[config.mk]
export PLATFORM = ihp-sg13g2
export DESIGN_NAME = iir_coef_loader
export DESIGN_NICKNAME = d
export VERILOG_FILES = /design/src/rtl/iir_coef_loader_pkg.sv /design/src/rtl/iir_coef_loader_coef_bank.sv /design/src/rtl/iir_coef_loader.sv
export SDC_FILE = /design/constraint.sdc
export NUM_CORES = 1
export LEC_CHECK = 0
export BUFFER_PORTS_ARGS = -buffer_cell sg13g2_buf_2
export CAP_MARGIN = 20
export CORE_MARGIN = 20
export CORE_UTILIZATION = 56
export DETAILED_ROUTE_END_ITERATION = 6
export GPL_TIMING_DRIVEN = 0
export PLACE_DENSITY_LB_ADDON = 0.05
export SYNTH_ARGS = -nofsm -noshare
export SYNTH_HDL_FRONTEND = slang
export SYNTH_SLANG_ARGS = --single-unit
[constraint.sdc]
create_clock -name i_clkp -period 1.48 [get_ports i_clkp]
set_input_delay 0.222 -clock i_clkp [delete_from_list [all_inputs] [get_ports i_clkp]]
set_output_delay 0.222 -clock i_clkp [all_outputs]
set_load 0.03 [all_outputs]
[src/rtl/iir_coef_loader_pkg.sv]
// Shared definitions for the IIR coefficient loader: FSM encoding, Q1.15 constants
// and the coefficient address map.
package iir_coef_loader_pkg;

    typedef enum logic [1:0] {
        ST_IDLE    = 2'd0,
        ST_PENDING = 2'd1,
        ST_APPLY   = 2'd2,
        ST_FLUSH   = 2'd3
    } state_t;

    localparam logic signed [15:0] ONE = 16'sh7FFF;

    // a[k] lives at A_BASE+k, b[k] at b_base(N_order)+k
    localparam logic [4:0] A_BASE = 5'd0;

    function automatic logic [4:0] b_base(input int n_order);
        return 5'(n_order);
    endfunction

endpackage

[src/rtl/iir_coef_loader_coef_bank.sv]
// Register file of 2*N_order coefficients with single-entry write, whole-bank load
// and a packed read-out (entry k at bits [(k+1)*Width-1 : k*Width]).
module coef_bank #(
    parameter int N_order = 4,
    parameter int Width   = 16
) (
    input  logic                         i_clkp,
    input  logic                         i_rstn,
    input  logic                         i_we,
    input  logic [3:0]                   i_waddr,
    input  logic [Width-1:0]             i_wdata,
    input  logic                         i_load,
    input  logic [2*N_order*Width-1:0]   i_load_data,
    output logic [2*N_order*Width-1:0]   o_data
);

    localparam int N_ENT = 2 * N_order;

    logic [Width-1:0] mem_q [N_ENT];

    // A whole-bank load wins over a single-entry write
    always_ff @(posedge i_clkp or negedge i_rstn) begin
        if (!i_rstn) begin
            for (int k = 0; k < N_ENT; k++) mem_q[k] <= '0;
        end else if (i_load) begin
            for (int k = 0; k < N_ENT; k++) mem_q[k] <= i_load_data[k*Width +: Width];
        end else if (i_we) begin
            for (int k = 0; k < N_ENT; k++) begin
                if (i_waddr == 4'(k)) mem_q[k] <= i_wdata;
            end
        end
    end

    always_comb begin
        o_data = '0;
        for (int k = 0; k < N_ENT; k++) o_data[k*Width +: Width] = mem_q[k];
    end

endmodule

[src/rtl/iir_coef_loader.sv]
// Double-buffered IIR coefficient loader: writes land in a shadow bank, a commit copies
// shadow to active on the next filter sample boundary, then the filter history is flushed.
module iir_coef_loader
    import iir_coef_loader_pkg::*;
#(
    parameter int N_order      = 4,
    parameter int Width        = 16,
    parameter int Flush_Cycles = 8
) (
    input  logic                       i_clkp,
    input  logic                       i_rstn,
    input  logic                       i_wr_valid,
    output logic                       o_wr_ready,
    input  logic [3:0]                 i_wr_addr,
    input  logic signed [Width-1:0]    i_wr_data,
    input  logic                       i_commit,
    input  logic                       i_sync,
    output logic [Width*N_order-1:0]   o_factor_a,
    output logic [Width*N_order-1:0]   o_factor_b,
    output logic                       o_filter_rstn,
    output logic                       o_busy,
    output logic                       o_updated,
    output logic                       o_addr_err
);

    localparam int         TOT_W      = 2 * N_order * Width;
    localparam int         CNT_W      = $clog2(Flush_Cycles + 1);
    localparam logic [4:0] ADDR_LIMIT = 5'(2 * b_base(N_order));

    state_t              state_q, state_d;
    logic [CNT_W-1:0]    cnt_q, cnt_d;
    logic                alive_q;
    logic                addr_err_q;
    logic                wr_fire;
    logic                addr_ok;
    logic                bank_load;
    logic [TOT_W-1:0]    shadow_data;
    logic [TOT_W-1:0]    active_data;

    assign addr_ok   = {1'b0, i_wr_addr} < ADDR_LIMIT;
    assign wr_fire   = i_wr_valid && o_wr_ready;
    assign bank_load = (state_q == ST_APPLY);

    // alive_q keeps ready/filter-enable low while reset is held and lifts them on the first edge after
    always_ff @(posedge i_clkp or negedge i_rstn) begin
        if (!i_rstn) begin
            state_q    <= ST_IDLE;
            cnt_q      <= '0;
            alive_q    <= 1'b0;
            addr_err_q <= 1'b0;
        end else begin
            state_q <= state_d;
            cnt_q   <= cnt_d;
            alive_q <= 1'b1;
            if (wr_fire && !addr_ok) addr_err_q <= 1'b1;
        end
    end

    always_comb begin
        state_d = state_q;
        cnt_d   = cnt_q;
        unique case (state_q)
            ST_IDLE: begin
                if (i_commit) state_d = ST_PENDING;
            end
            ST_PENDING: begin
                if (i_sync) state_d = ST_APPLY;
            end
            ST_APPLY: begin
                cnt_d   = CNT_W'(Flush_Cycles - 1);
                state_d = ST_FLUSH;
            end
            ST_FLUSH: begin
                if (cnt_q == '0) state_d = ST_IDLE;
                else             cnt_d   = cnt_q - 1'b1;
            end
            default: state_d = ST_IDLE;
        endcase
    end

    assign o_wr_ready    = alive_q && (state_q == ST_IDLE);
    assign o_filter_rstn = alive_q && (state_q != ST_FLUSH);
    assign o_busy        = (state_q != ST_IDLE);
    assign o_updated     = bank_load;
    assign o_addr_err    = addr_err_q;

    coef_bank #(
        .N_order (N_order),
        .Width   (Width)
    ) u_shadow (
        .i_clkp      (i_clkp),
        .i_rstn      (i_rstn),
        .i_we        (wr_fire && addr_ok),
        .i_waddr     (i_wr_addr),
        .i_wdata     (i_wr_data),
        .i_load      (1'b0),
        .i_load_data ({TOT_W{1'b0}}),
        .o_data      (shadow_data)
    );

    coef_bank #(
        .N_order (N_order),
        .Width   (Width)
    ) u_active (
        .i_clkp      (i_clkp),
        .i_rstn      (i_rstn),
        .i_we        (1'b0),
        .i_waddr     (4'd0),
        .i_wdata     ({Width{1'b0}}),
        .i_load      (bank_load),
        .i_load_data (shadow_data),
        .o_data      (active_data)
    );

    assign o_factor_a = active_data[Width*N_order-1:0];
    assign o_factor_b = active_data[TOT_W-1:Width*N_order];

endmodule
# Word level (Yosys, flattened, before mapping)
# Index checks and enable logic that the tools add are counted.
[totals] reg_bits=264 latch_bits=0 ramBits=0 rom_bits=0 out_inout_bits=133 elab_cells=64 memories=0
[op_classes] n_addsub=1 mul=0 div=0 magnitude_cmp=1 n_eq_ne=15 shift=0 mux=6 bitwise_logic=0 n_reduce_logical=21
[op_table] op="$reduce_and A2 Y1" n=9
[op_table] op="$eq A4 B3 Y1 const B" n=4
[op_table] op="$ne A2 B2 Y1 const B" n=5
[op_table] op="$eq A4 B2 Y1 const B" n=2
[op_table] op="$logic_not A4 Y1" n=2
[op_table] op="$pmux W2 S4" n=1
[op_table] op="$pmux W4 S2" n=1
[op_table] op="$mux W2" n=3
[op_table] op="$logic_and A1 B1 Y1" n=5
[op_table] op="$eq A2 B2 Y1 const B" n=2
[op_table] op="$eq A4 B1 Y1 const B" n=1
[op_table] op="$lt A4 B4 Y1 const B" n=1
[op_table] op="$mux W4" n=1
[op_table] op="$reduce_bool A2 Y1" n=2
[op_table] op="$sub A4 B1 Y4 const B" n=1
[op_table] op="$reduce_and A3 Y1" n=1
[op_table] op="$eq A2 B1 Y1 const B" n=1
[op_table] op="$logic_not A2 Y1" n=1
[op_table] op="$logic_not A1 Y1" n=1

# Longest topological paths before layout
# Gate-level depths: netlist (run 1).
[depth] ltp_word=5 depth_mapped=8 depth_no_buf=4

# Modules after synthesis
# Synthesis (run 1) repeated with hierarchy kept, for this count alone.
[unflattened] cells_unflattened=1892 area_unflattened_um2=29875.3
[by_module_without_submodules] module="coef_bank (u_shadow)" instances=1 cells_per_inst=923 area_per_inst_um2=15159.9 seq_area_each_um2=6270.6
[by_module_without_submodules] module="coef_bank (u_active)" instances=1 cells_per_inst=925 area_per_inst_um2=13986.0 seq_area_each_um2=6270.6
[by_module_without_submodules] module="iir_coef_loader" instances=1 cells_per_inst=44 area_per_inst_um2=729.4 seq_area_each_um2=391.9

# Least setup slack after synthesis (run 1)
# No wires, ideal clock.
[synth_path] path_type="reg2reg" startpoint="register state_q[0]" endpoint="register u_shadow.mem_q (netlist bit u_shadow.o_data[101])" arrival_time_ns=0.974 t_required_ns=1.358 slack_ns=0.384 path_stages_with_launch=8 path_buffers=3 synth_period_minus_slack_ns=1.096 cell_sequence="dfrbpq_1 > buf_8 > nor2_2 > inv_4 > nor4_2 > buf_8 > buf_8 > mux2_1"
[synth_via] elab_chain_len=5
[synth_rtl] item="from (decl)" line="iir_coef_loader.sv:30" source="state_t state_q, state_d;"
[synth_rtl] item="from (signal assigned)" line="iir_coef_loader.sv:52" source="state_q <= state_d;"
[synth_rtl] item="$logic_not A2 Y1" line="iir_coef_loader.sv:81" source="assign o_wr_ready = alive_q && (state_q == ST_IDLE);"
[synth_rtl] item="$logic_and A1 B1 Y1" line="iir_coef_loader.sv:81"
[synth_rtl] item="$logic_and A1 B1 Y1" line="iir_coef_loader.sv:41" source="assign wr_fire = i_wr_valid && o_wr_ready;"
[synth_rtl] item="$logic_and A1 B1 Y1" line="iir_coef_loader.sv:93" source=".i_we (wr_fire && addr_ok),"
[synth_rtl] item="$reduce_and A2 Y1 (no source line)"
[synth_rtl] item="to (signal, indexed assignment)" line="iir_coef_loader_coef_bank.sv:29" source="if (i_waddr == 4'(k)) mem_q[k] <= i_wdata;"
[synth_rtl] item="to (decl)" line="iir_coef_loader_coef_bank.sv:19" source="logic [Width-1:0] mem_q [N_ENT];"
# No other way between the ends.
# A chain may end at the register's enable or synchronous reset.

# Worst setup path after layout (run 1)
[layout_path] startpoint="register state_q[0]" endpoint="register u_shadow.mem_q (netlist bit u_shadow.o_data[108])"
# The elaborated chain is that of the path after synthesis.

==> qor.csv, run 1 <==
metric;value;unit
clock_skew;0.00636;ns
p_per_area;897;nW/um2
viasPerCell;6.43;
setup_violations;0;
fin_nets;900;
grt_pass1_wl;51.5;mm
root_buffer;buf_8;
drive_gt1_share;26.0;%
hold_class;in2reg;
port_buffers;140;
row_count;47;
seq_power_share;54.9;%
rsz0062_at_grt;no;
die_h;223;um
cp_data_required_time;1.66;ns
worst-path-buf-inv;5;
drtIter0Drc;161;
wl_per_cell;39.1;um
antenna_found_initial;0;
min_period;1.39;ns
area_delta_synth_final;20.5;%
syn_inst;623;
ir_drop;27800;uV
overflow;0;
clock_sinks;264;
path_common_cell;buf_8;
switching_share;18.9;%
clkTransAtPathRegs;0.03;ns
vias;5659;
slowest_stage;nor4_2;
diodes;0;
hold_buffers;0;
layout_commonest_cell;dfrbpq_1;
ant_nets;0;
max_freq;0.719;GHz
final_cell_mix;264 x dfrbpq_1, 256 x mux2_1, 149 x buf_2;
synth-seq-cells;264;
p_leak;822;nW
p_switching;3.84;mW
crit_fanout;8;
postLayoutCoreUtil;69.7;%
drv_cap;0;
power.share.clock;31.8;%
initial_utilization;57.9;%
gp_congestion;0.554;
cts_tree;done;
crit_path_cell_trace;buf_8 > nor2_2 > inv_4 > nor4_2 > buf_8 > buf_8 > buf_2 > mux2_1;
worstMarginPinSlew;0.307;ns
max_slew_margin;87.8;%
syn_area;18800;um2
ys_warn_count;1;
crit_path_start_kind;flip-flop;
status;finished, final reports clean;
grt_pass1_vias;6380;
wl;34.4;mm
drc;0;
ios;158;
maxSlewViolCount;0;
crit_family;buffers and inverters;
critical_path_class;reg2reg;
end_kind;flip-flop;
synth_nets;648;
drv_fanout;0;
fin_tns_setup;0;ns
clockBufferDepth;3;
combPwrFrac;13.3;%
avgSynthCellArea;30.2;um2
die_area;49800;um2
internal-power;16.5;mW
nWellTaps;0;
grt_max_degree;9;
min_period_over_period;94.0;%
cts_buffers;42;
worst_path_largest_cell_delay;0.22;ns
hold_viol;0;
dp_hpwl;26.6;mm
synth_cell_types;25;
cp.arrival;1.57;ns
ys_seq_area_share;68.8;%
die_x;223;um
insertion_delay;0.30;ns
track_usage;9.09;%
htreeDepth;3;
drtPass1Iterations;4;
fp.coreArea;32500;um2
## what timing repair did
item / in CTS / in global routing
gates resized for setup: 9 / 7
setup endpoints to repair: 42 / 47
setup buffers: 0 / 0
pin swaps: 0 / 1
cloned: 0 / 0
## final timing paths
kind                             from                    to  slack, ns  depth (start not counted)
max                        state_q[0]  u_shadow.o_data[108]       0.09                          8
min                            i_sync            state_q[1]       0.12                          3
max reg2reg                state_q[0]  u_shadow.o_data[108]       0.09                          8
min in group asynchronous      i_rstn   u_active.o_data[23]       0.51                          3
max in group asynchronous      i_rstn   u_active.o_data[68]       0.18                          6
min reg2reg                o_addr_err            o_addr_err       0.30                          1
## power groups by stage
stage	Sequential [mW]	Clock [mW]	Combinational (mW)
2_1_floorplan	11.6	0	1.26
3_3_place_gp	11.3	0	2.53
3_5_place_dp	11.2	0	2.70
4_1_cts	11.2	6.48	2.73
5_1_grt	11.2	6.73	2.88
6_report	11.2	6.46	2.70
## registers in the layout (all words and copies together), names as in the netlist
signal	flops
cnt_q	4
state_q	2
u_active.o_data	128
o_addr_err	1
alive_q	1
u_shadow.o_data	128
## tightest hold or removal path: stages
cell,delay [ns]
buf_2,0.06
a21oi_1,0.07
nor2_1,0.03
## kinds of logic after synthesis
kind of cell,synth area share (%)
flip-flops,68.8
multiplexers,24.7
buffers and inverters,3.83
AND/OR/NAND/NOR,2.14
AO/OA/AOI/OAI,0.483
other,0.0386
## area by class of cell
| cell class | count | area [um2] |
|---|---|---|
| flip-flops and latches | 264 | 12900 |
| plain buffers | 49 | 688 |
| clock buffers | 49 | 2030 |
| fillers | 1281 | 9850 |
| inverters | 6 | 39.9 |
| multi-input cells | 303 | 5140 |
| repair buffers | 208 | 1810 |
| tie cells | 1 | 7.26 |
## through the flow
step	hold WS [ns]	std cells	cell area, um2	power (mW)	setup WS, ns
2_1_floorplan	0.259	623	18800	12.9	0.384
3_3_place_gp	0.271	763	20100	13.8	-2.01
3_5_place_dp	0.286	831	20600	13.9	-0.361
4_1_cts	0.0992	880	22600	20.4	0.0257
5_1_grt	0.106	880	22600	20.8	0.0121
6_report	0.121	880	22600	20.3	0.0894
## layer usage
layer	track usage [%]	wire length, um
Metal5	0	0
Metal4	0.0175	180
Metal3	15.1	15900
Metal2	22.0	18300
## Yosys cell counts, drive strengths merged
library cell	number	area (um2)
nand2	5	36.3
a21oi	4	36.3
and2	3	27.2
dfrbpq	264	12900
nor2	5	39.9
or4	3	43.5
nor2b	1	9.07
nand2b	4	36.3
or2	4	36.3
nand3	2	18.1
nor3	1	9.07
o21ai	6	54.4
nor4	4	87.1
nand3b	3	38.1
nand4	2	21.8
inv	6	38.1
tiehi	1	7.26
mux2	256	4640
buf	49	682
(Power assumes the default switching activity.)
==> run 2: changes to the inputs <==
Settings changed: CORE_MARGIN 20 to 30.
Clock period 1.48 ns to 1.4 ns, I/O delays scaled along.
==> qor.csv, run 2 (same netlist as run 1, synthesis figures left out) <==
metric;value;unit
overflow;0;
drtIter0Drc;258;
crit_path_start_kind;flip-flop;
worstMarginPinSlew;0.296;ns
seq_power_share;54.7;%
die_x;243;um
stdcell_count;880;
max_freq;0.746;GHz
max_slew_margin;88.2;%
vias;5761;
min_period;1.34;ns
crit_fanout;8;
htreeDepth;3;
dp_hpwl;28.2;mm
end_kind;flip-flop;
drive_gt1_share;26.8;%
die_h;243;um
grt_pass1_wl;53.8;mm
port_buffers;140;
hold_class;in2reg;
final_cell_mix;264 x dfrbpq_1, 256 x mux2_1, 152 x buf_2;
clockBufferDepth;3;
cp.arrival;1.52;ns
num-fill-cells;1370;
die_area;59200;um2
hold_path_depth;3;
cts_buffers;42;
drtPass1Iterations;4;
place_inst;830;
internal-power;17.4;mW
p_leak;853;nW
clkTransAtPathRegs;0.03;ns
critical_path_class;reg2reg;
switching_share;19.1;%
drc;0;
fin_tns_setup;0;ns
grt_pass1_vias;6535;
diodes;0;
ios;158;
initial_utilization;56.7;%
clock_skew;0.0143;ns
p_switching;4.11;mW
power.share.clock;31.7;%
gp_congestion;0.525;
antenna_found_initial;0;
nWellTaps;0;
grt_max_degree;9;
ir_drop;12500;uV
viasPerCell;6.55;
wl;36.9;mm
postLayoutCoreUtil;68.4;%
hold_viol;0;
root_buffer;buf_8;
r2r_cells;8;
cts_tree;done;
area_delta_synth_final;20.7;%
combPwrFrac;13.6;%
p_per_area;950;nW/um2
insertion_delay;0.31;ns
track_usage;8.17;%
fin_nets;900;
ant_nets;0;
wl_per_cell;41.9;um
clock_sinks;264;
status;finished, final reports clean;
layout_commonest_cell;dfrbpq_1;
cp_data_required_time;1.58;ns
rsz0062_at_grt;yes;
maxSlewViolCount;0;
row_count;48;
drv_cap;0;
min_period_over_period;95.7;%
fp.coreArea;33200;um2
drv_fanout;0;
setup_violations;0;
==> run 2: changes by cell type in the layout (fill, tap and decap cells not counted) <==
| cell | delta |
|---|---|
| buf_1 | -6 |
| buf_2 | +3 |
| buf_8 | +2 |
| buf_4 | +1 |
| inv_2 | -1 |
| inv_4 | +1 |
| nand2_1 | -1 |
| nand2_2 | +1 |
==> run 2: area by class of cell <==
type	instances	area (um2)	area share, %
Buffer	49	697	3.07
Clock buffer	49	2030	8.93
Inverter	6	43.5	0.192
Multi-Input combinational cell	303	5140	22.7
Sequential cell	264	12900	57.0
Tie cell	1	7.26	0.0320
Timing Repair Buffer	208	1850	8.14
==> run 2: worst max-delay path: stages, from the launching register on <==
cell and delay [ns]:
dfrbpq_1 0.18, buf_8 0.08, inv_1 0.05, nand2_1 0.05, buf_4 0.10, buf_4 0.12
buf_1 0.14, buf_1 0.27, mux2_1 0.22
==> run 2: worst paths after layout <==
check	endpoint	slack, ns	from
setup reg to reg	u_active.o_data[74]	0.06	state_q[0]
hold / removal	state_q[1]	0.11	i_sync
hold reg to reg	o_addr_err	0.29	o_addr_err
min in group asynchronous	u_shadow.o_data[92]	0.43	i_rstn
max in group asynchronous	u_shadow.o_data[69]	0.13	i_rstn
setup / recovery	u_active.o_data[74]	0.06	state_q[0]
==> run 2: per-layer routing <==
layer | wire (um) | share of wire, % | track usage, % | up-vias
Metal1 | - | - | - | 2909
Metal2 | 19300 | 52 | 19.7 | 2802
Metal3 | 17100 | 46 | 13.5 | 50
Metal4 | 430 | 1.2 | 0.0813 | 0
Metal5 | 0 | 0 | 0 | -
==> run 2: stage by stage <==
stage / hold slack [ns] / instance area [um2] / setup slack, ns / total power, mW
after floorplan: 0.259 / 18800 / 0.304 / 13.6
after global placement: 0.272 / 20100 / -2.08 / 14.7
after detailed placement: 0.281 / 20600 / -0.475 / 14.8
after CTS: 0.0933 / 22600 / 0.00438 / 21.6
after global routing: 0.101 / 22700 / -0.00414 / 22.1
final: 0.110 / 22700 / 0.0600 / 21.6
==> run 2: power by group through the flow <==
stage | combinational (mW) | sequential [mW] | clock [mW]
2_1_floorplan | 1.33 | 12.3 | 0
3_3_place_gp | 2.74 | 11.9 | 0
3_5_place_dp | 2.90 | 11.9 | 0
4_1_cts | 2.95 | 11.8 | 6.86
5_1_grt | 3.13 | 11.9 | 7.12
6_report | 2.92 | 11.8 | 6.84
==> run 2: repair_timing <==
| action | in CTS | in global routing |
|---|---|---|
| pin swaps | 1 | 3 |
| resized for setup | 16 | 13 |
| setup buffers | 0 | 1 |
| setup endpoints to repair | 134 | 80 |
| endpoints found under the hold margin | 0 | 0 |
| cloned | 0 | 0 |
| hold buffers | 0 | 0 |
==> run 3: changes to the inputs <==
Settings changed: CORE_UTILIZATION 56 to 45.
==> qor.csv, run 3 (same netlist as run 1, synthesis figures left out) <==
metric;value;unit
status;finished, final reports clean;
use_metal3;12.0;%
cp.arrival;1.50;ns
max_freq;0.758;GHz
rsz0062_at_grt;no;
wl_per_cell;41.9;um
maxSlewViolCount;0;
initial_utilization;45.1;%
area_delta_synth_final;20.9;%
startpoint;state_q[0];
fp.coreArea;41600;um2
slowest_stage;dfrbpq_1;
root_buffer;buf_8;
end_kind;flip-flop;
clkTransAtPathRegs;0.03;ns
busiest_layer;Metal2;
die_area;69900;um2
min_period;1.32;ns
htreeDepth;3;
multi_input_area;5140;um2
drc;0;
hold_class;in2reg;
finalInstanceArea;22700;um2
crit_path_start_kind;flip-flop;
insertion_delay;0.30;ns
critical_path_class;reg2reg;
setup_violations;0;
grt_pass1_vias;6498;
cp_data_required_time;1.58;ns
hold_path_depth;3;
ir_drop;12300;uV
die_x;264;um
drtPass1Iterations;6;
ios;158;
fin_nets;904;
crit_fanout;8;
port_buffers;140;
vias;5558;
crit_path_cell_trace;buf_8 > inv_1 > nand2_2 > buf_4 > buf_4 > inv_4 > buf_4 > buf_8 > buf_8 > buf_4 > mux2_1;
worstReg2RegStart;state_q[0];
wl;37.0;mm
hold_viol;0;
viasPerCell;6.29;
p_per_area;947;nW/um2
nWellTaps;0;
clockBufferDepth;3;
final_cell_mix;264 x dfrbpq_1, 256 x mux2_1, 153 x buf_2;
min_period_over_period;94.2;%
gp_congestion;0.545;
die_h;264;um
place_area;20600;um2
r2r_cells;11;
grt_pass1_wl;53.7;mm
grt_max_degree;9;
hold_buffers;0;
metal4_usage;0;%
p_leak;1380;nW
clock_sinks;264;
path_common_cell;buf_4;
drv_cap;0;
ant_nets;0;
row_count;54;
hold_slack;0.120;ns
worstSetupEndpoint;u_active.o_data[80];
r2r_setup_slack;0.08;ns
cts_buffers;42;
drive_gt1_share;27.0;%
diodes;0;
max_slew_margin;88.3;%
worstMarginPinSlew;0.294;ns
layout_commonest_cell;dfrbpq_1;
overflow;0;
clock_skew;0.00582;ns
worst_path_largest_cell_delay;0.18;ns
drv_fanout;0;
dp_hpwl;29.0;mm
cts_tree;done;
seq_area;12900;um2
drtIter0Drc;228;
track_usage;6.99;%
num-fill-cells;2052;
antenna_found_initial;0;
use_metal2;16.4;%
reg2reg_to;u_active.o_data[80];
==> run 3: metrics by stage <==
step           setup TNS (ns)  util, %  instances  setup WS (ns)  power [mW]
2_1_floorplan               0        -        623          0.304        13.6
3_3_place_gp          -531.50     48.2        763          -2.14        14.7
3_5_place_dp           -12.73     49.4        830         -0.550        14.8
4_1_cts                     0     54.4        879        0.00592        21.7
5_1_grt                     0     54.6        884        0.00331        22.1
6_report                    0     54.6        884         0.0806        21.5
==> run 3: timing repair <==
action	4_1_cts	5_1_grt
setup buffers	0	5
resized for setup	18	15
hold endpoints to repair	0	0
pin swaps	0	4
endpoints found under the setup margin	139	105
==> run 3: layer usage <==
| metal | vias up | part of all wire [%] | wire length [um] |
|---|---|---|---|
| Metal1 | 2919 | - | - |
| Metal2 | 2611 | 52 | 19200 |
| Metal3 | 28 | 48 | 17600 |
| Metal4 | 0 | 0.56 | 207 |
| Metal5 | - | 0 | 0 |
==> run 3: report_power, final <==
| part | total, mW | internal (mW) | switching (mW) |
|---|---|---|---|
| Sequential | 11.8 | 11.5 | 0.318 |
| Combinational | 2.90 | 1.37 | 1.54 |
| Clock | 6.84 | 4.60 | 2.24 |
| Total | 21.5 | 17.4 | 4.09 |
==> run 3: final cells by class <==
class	instances	share of cell area, %
buffer	49	3.09
clock buffer	49	8.92
inverter	6	0.192
multi-input combinational	303	22.6
sequential	264	56.9
tie	1	0.0319
timing repair buffer	212	8.26
==> run 3: worst min-delay path by stage <==
| stage | slack (ns) | to | from |
|---|---|---|---|
| after global placement | 0.27 | cnt_q[3] | cnt_q[3] |
| after detailed placement | 0.28 | cnt_q[3] | cnt_q[3] |
| after global routing | 0.09 | state_q[1] | i_sync |
| final | 0.12 | state_q[1] | i_sync |
| after CTS | 0.09 | state_q[0] | i_commit |
| after floorplan | 0.26 | cnt_q[3] | cnt_q[3] |
==> run 3: critical path: cells and delay by family, from the launching register on <==
| family | cells | cell delay, ns |
|---|---|---|
| flip-flops | 1 | 0.18 |
| AND/OR/NAND/NOR | 1 | 0.06 |
| multiplexers | 1 | 0.18 |
| buffers and inverters | 9 | 0.77 |
